### config.mk
export PLATFORM = ihp-sg13g2
export DESIGN_NAME = ir_array_sampler
export DESIGN_NICKNAME = d
export VERILOG_FILES = /design/src/rtl/ir_array_sampler.sv
export SDC_FILE = /design/constraint.sdc
export NUM_CORES = 1
export LEC_CHECK = 0
export BUFFER_PORTS_ARGS = -buffer_cell sg13g2_buf_2
export CORE_MARGIN = 30
export CORE_UTILIZATION = 30
export DETAILED_ROUTE_END_ITERATION = 6
export GPL_ROUTABILITY_DRIVEN = 0
export GPL_TIMING_DRIVEN = 0
export PLACE_DENSITY_LB_ADDON = 0.15
export SLEW_MARGIN = 10
export SYNTH_ARGS = -nofsm -noshare
export SYNTH_HDL_FRONTEND = slang
export SYNTH_SLANG_ARGS = --single-unit
### constraint.sdc
create_clock -name clock -period 1.9 [get_ports clock]
set_clock_uncertainty 0.2 [all_clocks]
set_input_delay 0.095 -clock clock [delete_from_list [all_inputs] [get_ports clock]]
set_output_delay 0.095 -clock clock [all_outputs]
set_load 0.01 [all_outputs]
### src/rtl/ir_array_sampler.sv
`timescale 1ns/1ps
// Multi-channel IR reflectance sampler: charge, time the discharge per channel, debounce black/white.
// Define IR_INPUT_SYNC_EN to add a 2-flop synchroniser on every in_signal bit.
module ir_array_sampler #(
  parameter int CHANNELS      = 8,
  parameter int CHARGE_CYCLES = 2048,
  parameter int TIMEOUT       = 2000,
  parameter int THRESHOLD     = 1000,
  parameter int BLACK_HITS    = 8,
  localparam int CW           = $clog2(TIMEOUT + 1)
) (
  input  logic                   clock,
  input  logic                   reset,
  input  logic                   enable,
  input  logic [CHANNELS-1:0]    in_signal,
  output logic [CHANNELS-1:0]    drive_out,
  output logic [CHANNELS*CW-1:0] times,
  output logic [CHANNELS-1:0]    black,
  output logic                   sample_valid,
  output logic                   busy
);

  localparam int KW = (CHARGE_CYCLES > 1) ? $clog2(CHARGE_CYCLES) : 1;

  typedef enum logic [1:0] {IDLE, CHARGE, MEASURE, PUBLISH} state_t;

  state_t state, nextState;
  logic [KW-1:0]       chargeCnt;
  logic [CW-1:0]       measCnt;
  logic [CW-1:0]       capVal [CHANNELS];
  logic [5:0]          hitCnt [CHANNELS];
  logic [CHANNELS-1:0] captured;
  logic [CHANNELS-1:0] inSync;
  logic [CHANNELS-1:0] hitNow;
  logic                allDone;

`ifdef IR_INPUT_SYNC_EN
  logic [CHANNELS-1:0] sync1, sync2;

  // Idle level of a charged line is high, so the synchroniser resets to 1.
  always_ff @(posedge clock or negedge reset) begin
    if (!reset) begin
      sync1 <= '1;
      sync2 <= '1;
    end else begin
      sync1 <= in_signal;
      sync2 <= sync1;
    end
  end
  assign inSync = sync2;
`else
  assign inSync = in_signal;
`endif

  assign hitNow    = ~captured & ~inSync;
  assign allDone   = &(captured | ~inSync);
  assign drive_out = {CHANNELS{state == CHARGE}};
  assign busy      = (state != IDLE);

  always_ff @(posedge clock or negedge reset) begin
    if (!reset) state <= IDLE;
    else        state <= nextState;
  end

  always_comb begin
    nextState = state;
    case (state)
      IDLE:    if (enable) nextState = CHARGE;
      CHARGE:  if (chargeCnt == KW'(CHARGE_CYCLES - 1)) nextState = MEASURE;
      MEASURE: if (allDone || measCnt == CW'(TIMEOUT)) nextState = PUBLISH;
      PUBLISH: nextState = enable ? CHARGE : IDLE;
      default: nextState = IDLE;
    endcase
  end

  // Channels still high when the window closes are stamped with TIMEOUT.
  always_ff @(posedge clock or negedge reset) begin
    if (!reset) begin
      chargeCnt    <= '0;
      measCnt      <= '0;
      captured     <= '0;
      times        <= '0;
      black        <= '0;
      sample_valid <= 1'b0;
      for (int i = 0; i < CHANNELS; i++) begin
        capVal[i] <= '0;
        hitCnt[i] <= '0;
      end
    end else begin
      sample_valid <= 1'b0;
      case (state)
        IDLE: chargeCnt <= '0;
        CHARGE: begin
          chargeCnt <= chargeCnt + KW'(1);
          measCnt   <= '0;
          captured  <= '0;
        end
        MEASURE: begin
          if (measCnt != CW'(TIMEOUT)) measCnt <= measCnt + CW'(1);
          for (int i = 0; i < CHANNELS; i++) begin
            if (hitNow[i]) begin
              capVal[i]   <= measCnt;
              captured[i] <= 1'b1;
            end else if (!captured[i] && nextState == PUBLISH) begin
              capVal[i] <= CW'(TIMEOUT);
            end
          end
        end
        PUBLISH: begin
          sample_valid <= 1'b1;
          chargeCnt    <= '0;
          for (int i = 0; i < CHANNELS; i++) begin
            times[i*CW +: CW] <= capVal[i];
            if (capVal[i] >= CW'(THRESHOLD)) begin
              if (hitCnt[i] != 6'(BLACK_HITS)) hitCnt[i] <= hitCnt[i] + 6'd1;
              black[i] <= (hitCnt[i] >= 6'(BLACK_HITS - 1));
            end else begin
              hitCnt[i] <= '0;
              black[i]  <= 1'b0;
            end
          end
        end
        default: ;
      endcase
    end
  end

endmodule

==> out/summary.txt, run 1 <==
leakage power total: 3230 nW
TAP cells: 0
worst-path maximum fanout: 8
f_max: 568 MHz
ranking of synthesized cells by area: dfrbpq_1 56%, o21ai_1 8.5%, mux2_1 7.0%
worst-margin pin slew: 0.402 ns
Synth area leader: dfrbpq_1
share of the synthesized area in the top cell type: 0.556
largest net degree at the start of global routing: 9
count of pins over their slew limit: 0
die area: 115000 um^2
DRC: 0
core area: 76800 um^2
first-pass GRT wire length: 84.6 mm
count of input and output buffers: 108
wire length per cell: 36.8 um
Synth Instances: 1283
Die Wd: 339 um
DR pass1 iterations: 4
CP Capture Type: flip-flop
post-synth cell types: 33
via count: 10444
FF+latch count, synth: 265
CP Launch Type: flip-flop
TritonCTS clock tree: done
Final HPWL DP: 44.3 mm
clock slew at reported path FFs: 0.02 ns
crit path DAT: 1.69 ns
Placed Area: 25200 um^2
Hold Crit Class: reg -> reg
Via density: 6.60
utilization after layout: 0.362
largest family of logic cells by synthesized area: simple AND/OR/NAND/NOR gates
Mapped Nets: 1294
routed wire length: 58.3 mm
Rel. slew slack: 0.840
Setup violations, final: 0
DRT iter0 DRCs: 476
Area Growth Syn to Fin: 19.0%
I/O pins: 117
Syn Std Cell Area: 23400 um^2
Hold WS: 0.0936 ns
xor/xnor share of the synthesized area: 0.00435
share of cells above drive strength 1: 0.164
CP max stage delay: 0.18 ns
total global routing overflow: 0
commonest non-fill, non-tap cell in the layout: dfrbpq_1
CTS Buf Count: 43
Max-Cap Viols: 0
compound-gate portion of the synthesized area: 0.140
Chip Height: 339 um
root buffer cell: buf_16
outcome: completed
setup ws final: 0.140 ns
register area share after synthesis: 0.556
VDD IR max: 0.00550 V
initial antenna violation count: 0
max-fanout violation count: 0
part of the cycle the worst path needs: 0.926
cell row count: 73
Req. time, crit path: 1.83 ns
Total GRT Usage: 0.0646
crit path cell chain: buf_8 -> buf_1 -> nor2b_2 -> nor4_2 -> a22oi_1 -> buf_4 -> buf_16 -> buf_4 -> buf_8 -> buf_2 -> o21ai_1
# diodes: 0
critical path type: reg -> reg
RSZ-0062 raised after global routing: false
nets: 1587
endpoints failing hold: 0
DRT antenna net count: 0
worst slack at placement: -0.318 ns
Synth Area per Inst: 18.2 um^2
vias in the first global route: 10783
simple-gate share of the synthesized area: 0.144
slowest CP cell: dfrbpq_1
fraction of synthesized area in multiplexers: 0.0699
design area: 27800 um^2
Clock Path Buffers: 3
Clk Latency, worst-skew pair: 0.27 ns
Final min period: 1.76 ns
Ys Warns: 1
Pwr Density: 491 nW/um^2
sinks on the clock net: 265
most frequent cells in the layout: 265 x dfrbpq_1, 219 x o21ai_1, 198 x buf_1
initial core utilization: 0.304
H-tree depth: 3
through the flow:
step | cells | total power, mW | setup TNS [ns]
final | 1582 | 13.7 | 0
after CTS | 1582 | 13.7 | -1.66
after global placement | 1391 | 8.09 | -545.77
after detailed placement | 1511 | 8.05 | -3.49
after global routing | 1582 | 14.0 | 0
after floorplan | 1283 | 7.90 | 0
metal layers:
metal,wire length [um],part of all wire,vias to the layer above,GRT usage
Metal3,26900,0.46,177,0.108
Metal4,1040,0.018,0,0.000292
Metal1,-,-,5376,-
Metal5,0,0,-,0
Metal2,30400,0.52,4891,0.155
worst paths after layout:
check                                   startpoint                        to  slack, ns  depth (start not counted)
setup / recovery           captured[1]$_DFFE_PN0P_    capVal[84]$_DFFE_PN0P_       0.14                         11
hold / removal                black[4]$_DFFE_PN0P_      black[4]$_DFFE_PN0P_       0.09                          2
setup reg to reg           captured[1]$_DFFE_PN0P_    capVal[84]$_DFFE_PN0P_       0.14                         11
hold reg to reg               black[4]$_DFFE_PN0P_      black[4]$_DFFE_PN0P_       0.09                          2
max in group asynchronous                    reset     times[83]$_DFFE_PN0P_       0.37                          6
min in group asynchronous                    reset  chargeCnt[9]$_DFFE_PN0P_       0.27                          3
critical path: cells and delay by family, from the launching register on:
family	cells	cell delay [ns]
compound gates	2	0.20
simple gates	2	0.25
flops	1	0.18
buf+inv	7	0.77
cell families after synthesis:
logic type,Yosys count
compound gates,351
xor+xnor,7
buf+inv,220
flops,265
mux,90
simple gates,350
flip-flops by register name, summed over array words and instances, names as in the netlist:
name and flops:
hitCnt 48, black 8, sample_valid 1, state 2, measCnt 11, times 88
captured 8, chargeCnt 11, capVal 88
cell usage after synthesis:
cell / count
a21o_1: 1
a21oi_1: 90
a22oi_1: 41
and2_1: 3
and4_1: 12
buf_1: 76
buf_16: 1
buf_2: 30
buf_4: 14
buf_8: 22
dfrbpq_1: 265
inv_1: 74
inv_2: 2
inv_4: 1
mux2_1: 90
nand2_1: 121
nand2b_1: 6
nand3_1: 28
nand3b_1: 4
nand4_1: 47
nor2_1: 10
nor2b_1: 7
nor2b_2: 3
nor3_1: 29
nor3_2: 8
nor4_1: 56
nor4_2: 3
o21ai_1: 219
or2_1: 2
or3_1: 8
or4_1: 3
xnor2_1: 2
xor2_1: 5
layout make-up:
cell class              count  area, um^2
plain buffers             143        1590
fillers                  4865       49000
clock buffers              50        2270
repair buffers            248        2130
multi-input cells         798        8380
clock inverters             1        5.44
flip-flops and latches    265       13000
inverters                  77         430
timing repair:
| item | in CTS | in global routing |
|---|---|---|
| gates cloned | 0 | 0 |
| hold endpoints to repair | 68 | 0 |
| setup buffers | 11 | 1 |
| pin swaps | 1 | 1 |
| setup endpoints to repair | 43 | 49 |
| resized for setup | 9 | 14 |
| hold buffers | 9 | 0 |
where the power goes:
| group | internal (mW) | total (mW) | switching, mW |
|---|---|---|---|
| combinational | 0.122 | 0.298 | 0.176 |
| sequential | 7.64 | 7.71 | 0.0707 |
| clock | 3.83 | 5.65 | 1.82 |
| total | 11.6 | 13.7 | 2.07 |
Power figures use the tool's default switching activity.
==> run 2: changes to the inputs <==
--- a/config.mk
+++ b/config.mk
@@ -10,7 +10,6 @@
 export CORE_UTILIZATION = 30
 export DETAILED_ROUTE_END_ITERATION = 6
 export GPL_ROUTABILITY_DRIVEN = 0
-export GPL_TIMING_DRIVEN = 0
 export PLACE_DENSITY_LB_ADDON = 0.15
 export SLEW_MARGIN = 10
 export SYNTH_ARGS = -nofsm -noshare
==> run 2 against run 1 <==
Against the previous run: design area fell by 4.1%; clock power barely moved; count of clock-buffer cells in the layout did not move; maximum frequency rose by 1.4%; first-iteration DRC count fell by 9.0%.
==> out/summary.txt, run 2 (synthesized netlist as in run 1, its figures left out) <==
DRC: 0 (unchanged)
CP max stage delay: 0.24 ns (+0.06 ns)
RSZ-0062 raised after global routing: false
R2R cell count: 8 (-3)
crit path cell chain: buf_1 -> nand2b_1 -> inv_1 -> buf_1 -> buf_2
TAP cells: 0 (unchanged)
initial antenna violation count: 0 (unchanged)
f_max: 576 MHz (+1.4%)
Top Registers: capVal x88, times x88, hitCnt x48
root buffer cell: buf_16
count of pins over their slew limit: 0 (unchanged)
Total GRT Usage: 0.0575 (-0.00706)
Power Total: 13.6 mW (-0.23%)
I/O pins: 117 (unchanged)
CP Capture Type: output port
Final min period: 1.74 ns (-0.0237 ns)
Req. time, crit path: 1.60 ns (-0.23 ns)
# diodes: 0 (unchanged)
stages on the worst setup path: 5 (-6)
DRT iter0 DRCs: 433 (-9.0%)
VDD IR max: 0.00529 V (-3.9%)
die area: 115000 um^2 (unchanged)
via count: 10043 (-3.8%)
leakage power total: 3290 nW (+1.7%)
cell row count: 73 (unchanged)
sinks on the clock net: 265 (unchanged)
count of input and output buffers: 116 (+7.4%)
DRT antenna net count: 0 (unchanged)
Clk Latency, worst-skew pair: 0.27 ns (about the same)
part of the cycle the worst path needs: 0.914 (-0.0125)
total global routing overflow: 0 (unchanged)
wire length per cell: 34.7 um (-5.8%)
family with the most delay on the worst path: buffers and inverters
Area Growth Syn to Fin: 14.1%
worst slack at placement: 0.320 ns (+0.637 ns)
Rel. slew slack: 0.815 (-0.0244)
worst-margin pin slew: 0.463 ns (+0.0612 ns)
Setup violations, final: 0 (unchanged)
max-fanout violation count: 0 (unchanged)
Crit path top cell by count: buf_1
outcome: completed
core area: 76800 um^2 (unchanged)
Max-Cap Viols: 0 (unchanged)
CP Launch Type: flip-flop
critical path type: reg -> out
Via density: 6.72 (+1.8%)
largest net degree at the start of global routing: 9 (unchanged)
vias in the first global route: 10352 (-4.0%)
crit path DAT: 1.44 ns (-0.25 ns)
Bufs and invs on worst path: 4 (-3)
clock slew at reported path FFs: 0.03 ns (about the same)
CTS Buf Count: 43 (unchanged)
Die Wd: 339 um (unchanged)
Pwr Density: 511 nW/um^2 (+4.1%)
most frequent cells in the layout: 265 x dfrbpq_1, 219 x o21ai_1, 158 x buf_1
TritonCTS clock tree: done
Fillers: 4910 (+0.92%)
commonest non-fill, non-tap cell in the layout: dfrbpq_1
initial core utilization: 0.304 (unchanged)
worst-path maximum fanout: 8 (unchanged)
H-tree depth: 3 (unchanged)
Final HPWL DP: 39.4 mm (-11%)
Clock Path Buffers: 3 (unchanged)
Hold Crit Class: in -> reg
routed wire length: 51.8 mm (-11%)
nets: 1499 (-5.5%)
endpoints failing hold: 0 (unchanged)
WHS Path Cells: 5 (+3)
setup TNS: 0 ns (unchanged)
share of cells above drive strength 1: 0.137 (-0.0278)
DR pass1 iterations: 4 (unchanged)
Chip Height: 339 um (unchanged)
slowest CP cell: nand2b_1
first-pass GRT wire length: 77.3 mm (-8.7%)
setup ws final: 0.164 ns (+0.0237 ns)
Hold WS: 0.0625 ns (-0.0311 ns)
[run 2: cell count changes in the layout (fill, tap and decap cells not counted), moves of 5 or more]
cell	change
buf_8	-19
buf_1	-40
nor2b_2	-5
buf_2	-14
buf_4	-13
nor2b_1	+5
[run 2: area by class of cell]
cell class / count / area (um^2) / area share
Timing Repair Buffer: 303 / 2610 / 0.0979
Clock inverter: 1 / 5.44 / 0.000204
Sequential cell: 265 / 13000 / 0.487
Inverter: 77 / 428 / 0.0161
Clock buffer: 50 / 2270 / 0.0851
Multi-Input combinational cell: 798 / 8350 / 0.313
[run 2: tightest hold or removal path, delay by kind of cell]
kind,cells,cell delay [ns]
buffers and inverters,2,0.23
AND/OR/NAND/NOR,1,0.08
AO/OA/AOI/OAI,2,0.09
[run 2: power by group]
group	internal [mW]	total, mW	switching, mW
registers	7.64	7.72	0.0804
clock network	3.83	5.64	1.81
logic	0.105	0.267	0.162
total	11.6	13.6	2.06
[run 2: repair_timing]
| action | CTS | global route |
|---|---|---|
| gates resized for setup | 0 | 0 |
| hold endpoints to repair | 57 | 0 |
| setup buffers | 0 | 0 |
| hold buffers | 8 | 0 |
[run 2: per-stage QoR]
step | util | instance area, um^2 | cells
2_1_floorplan | - | 23400 | 1283
3_3_place_gp | 0.315 | 24200 | 1434
3_5_place_dp | 0.316 | 24200 | 1435
4_1_cts | 0.347 | 26600 | 1494
5_1_grt | 0.347 | 26600 | 1494
6_report | 0.347 | 26600 | 1494
[run 2: worst paths after layout]
| path | slack (ns) | end | start |
|---|---|---|---|
| max | 0.16 | drive_out[5] | state[1]$_DFF_PN0_ |
| min | 0.06 | capVal[30]$_DFFE_PN0P_ | in_signal[5] |
| max reg2reg | 0.29 | capVal[61]$_DFFE_PN0P_ | state[0]$_DFF_PN0_ |
| min reg2reg | 0.08 | times[43]$_DFFE_PN0P_ | times[43]$_DFFE_PN0P_ |
| max in group asynchronous | 0.81 | times[66]$_DFFE_PN0P_ | reset |
| min in group asynchronous | 0.08 | hitCnt[30]$_DFFE_PN0P_ | reset |
[run 2: layer usage]
layer | vias to the layer above | wire (um) | global-route usage
Metal3 | 141 | 24500 | 0.0981
Metal2 | 4722 | 26700 | 0.135
Metal4 | 2 | 681 | 0
Metal5 | - | 1 | 0
Metal1 | 5178 | - | -
==> run 3: changes to the inputs <==
--- a/config.mk
+++ b/config.mk
@@ -7,7 +7,7 @@
 export LEC_CHECK = 0
 export BUFFER_PORTS_ARGS = -buffer_cell sg13g2_buf_2
 export CORE_MARGIN = 30
-export CORE_UTILIZATION = 30
+export CORE_UTILIZATION = 45
 export DETAILED_ROUTE_END_ITERATION = 6
 export GPL_ROUTABILITY_DRIVEN = 0
 export PLACE_DENSITY_LB_ADDON = 0.15
==> constraint.sdc (replaced) <==
create_clock -name clock -period 1.8 [get_ports clock]
set_clock_uncertainty 0.2 [all_clocks]
set_input_delay 0.09 -clock clock [delete_from_list [all_inputs] [get_ports clock]]
set_output_delay 0.09 -clock clock [all_outputs]
set_load 0.01 [all_outputs]
==> run 3 against run 2 <==
Against the previous run: utilization is 16 points higher; combinational power increased by 3%; register-to-register slack got worse by 0.03 ns; largest cell class unchanged; setup slack better by 0.012 ns; final cell count is 0.54% lower; highest routed layer is now Metal4; sequential cell count stayed put; die area is 28% lower; sequential power grew 5.6%; largest power group unchanged; clock power shrank 3.7%.
==> out/summary.txt, run 3 (synthesized netlist as in run 1, its figures left out) <==
share of cells above drive strength 1: 0.143 (+0.00679)
worst-margin pin slew: 0.448 ns (-0.0149 ns)
TritonCTS clock tree: done
CP Capture Type: output port
root buffer cell: buf_8
Total GRT Usage: 0.0729 (+0.0153)
first-pass GRT wire length: 70.4 mm (-8.9%)
Max-Cap Viols: 0 (unchanged)
HP Start: in_signal[2]
VDD IR max: 0.0178 V (+240%)
largest net degree at the start of global routing: 9 (unchanged)
TAP cells: 0 (unchanged)
wire length per cell: 31.3 um (-9.9%)
crit path cell chain: buf_1 -> nand2b_1 -> inv_1 -> buf_1 -> buf_2 -> buf_2
die area: 82800 um^2 (-28%)
DRC: 0 (unchanged)
CTS Buf Count: 43 (unchanged)
Rel. slew slack: 0.821 (+0.00594)
critical path type: reg -> out
Placed Area: 24200 um^2 (-0.26%)
CP max stage delay: 0.19 ns (-0.05 ns)
CP Launch Type: flip-flop
Hold EP: capVal[59]$_DFFE_PN0P_
R2R cell count: 6 (-2)
leakage power total: 1740 nW (-47%)
worst slack at placement: 0.288 ns (-0.0318 ns)
routed wire length: 46.4 mm (-10%)
DRT iter0 DRCs: 464 (+7.2%)
Worst R2R Setup Slack: 0.26 ns (-0.03 ns)
Clock Path Buffers: 3 (unchanged)
# diodes: 0 (unchanged)
initial core utilization: 0.453 (+0.149)
Crit Reg-Reg Endpoint: capVal[78]$_DFFE_PN0P_
Hold Crit Class: in -> reg
WHS Path Cells: 5 (unchanged)
count of input and output buffers: 116 (unchanged)
endpoints failing hold: 0 (unchanged)
total global routing overflow: 0 (unchanged)
Top Registers: capVal x88, times x88, hitCnt x48
via count: 9900 (-1.4%)
clock slew at reported path FFs: 0.03 ns (about the same)
slowest CP cell: dfrbpq_1
commonest non-fill, non-tap cell in the layout: dfrbpq_1
design area: 26400 um^2 (-0.88%)
RSZ-0062 raised after global routing: false
max-fanout violation count: 0 (unchanged)
Pwr Density: 524 nW/um^2 (+2.5%)
Power Total: 13.9 mW (+1.6%)
count of pins over their slew limit: 0 (unchanged)
part of the cycle the worst path needs: 0.903
nets: 1491 (-0.53%)
cell row count: 60 (-18%)
Die Wd: 288 um (-15%)
sinks on the clock net: 265 (unchanged)
most frequent cells in the layout: 265 x dfrbpq_1, 219 x o21ai_1, 140 x buf_1
I/O pins: 117 (unchanged)
DRT antenna net count: 0 (unchanged)
worst-path maximum fanout: 8 (unchanged)
setup TNS: 0 ns (unchanged)
vias in the first global route: 10133 (-2.1%)
Chip Height: 288 um (-15%)
worst r2r src: measCnt[6]$_DFFE_PN0P_
outcome: completed
H-tree depth: 3 (unchanged)
Final HPWL DP: 35.0 mm (-11%)
Area Growth Syn to Fin: 13.1%
Final min period: 1.62 ns
f_max: 616 MHz
Setup violations, final: 0 (unchanged)
crit path DAT: 1.33 ns (-0.11 ns)
initial antenna violation count: 0 (unchanged)
core area: 51600 um^2 (-33%)
Clk Latency, worst-skew pair: 0.31 ns (+0.04 ns)
DR pass1 iterations: 5 (+1)
setup ws final: 0.175 ns (+0.0116 ns)
Req. time, crit path: 1.51 ns (-0.09 ns)
Via density: 6.66 (-0.89%)
[run 3: changes by cell type in the layout (fill, tap and decap cells not counted)]
| cell | previous run | this run |
|---|---|---|
| buf_1 | 158 | 140 |
| buf_4 | 3 | 10 |
| dlygate4sd3_1 | 8 | 9 |
| buf_16 | 50 | 41 |
| buf_8 | 5 | 11 |
| buf_2 | 129 | 134 |
[run 3: cell type report]
| type | instances | area [um^2] |
|---|---|---|
| fill | 2873 | 25200 |
| sequential | 265 | 13000 |
| multi-input combinational | 798 | 8350 |
| timing repair buffer | 295 | 2570 |
| clock buffer | 50 | 2070 |
| inverter | 77 | 428 |
| clock inverter | 1 | 5.44 |
[run 3: repair_timing]
action / CTS / global route
gates cloned: 0 / 0
pin swaps: 0 / 0
hold buffers: 9 / 0
endpoints found under the hold margin: 55 / 0
endpoints found under the setup margin: 8 / 8
setup buffers: 1 / 0
resized for setup: 0 / 1
[run 3: layer usage]
layer	share of wire	wire [um]	vias up	GRT usage
Metal1	-	-	5169	-
Metal2	0.52	24200	4584	0.175
Metal3	0.46	21400	147	0.122
Metal4	0.018	813	0	0.000366
Metal5	0	0	-	0
[run 3: where the power goes]
group	switching [mW]	internal (mW)
Sequential	0.0876	8.06
Combinational	0.163	0.110
Clock	1.77	3.66
[run 3: worst max-delay path: cells and delay by family, from the launching register on]
family | cells | cell delay, ns
buf+inv | 5 | 0.67
simple gates | 1 | 0.16
flops | 1 | 0.19
[run 3: worst max path at each step]
stage | start | endpoint | slack, ns | cells past startpoint
6_report | state[1]$_DFF_PN0_ | drive_out[6] | 0.18 | 6
3_3_place_gp | in_signal[0] | capVal[42]$_DFFE_PN0P_ | 0.28 | 7
4_1_cts | state[1]$_DFF_PN0_ | drive_out[0] | 0.09 | 6
5_1_grt | state[1]$_DFF_PN0_ | drive_out[0] | 0.03 | 6
2_1_floorplan | measCnt[2]$_DFFE_PN0P_ | measCnt[8]$_DFFE_PN0P_ | 0.52 | 7
3_5_place_dp | in_signal[0] | capVal[72]$_DFFE_PN0P_ | 0.29 | 7
[run 3: stage by stage]
stage               hold slack [ns]  cells  utilization
floorplan                   -0.0130   1283            -
global placement             0.0772   1425        0.469
detailed placement           0.0798   1425        0.469
CTS                         0.00993   1486        0.512
global route                 0.0412   1486        0.512
finish                       0.0538   1486        0.512
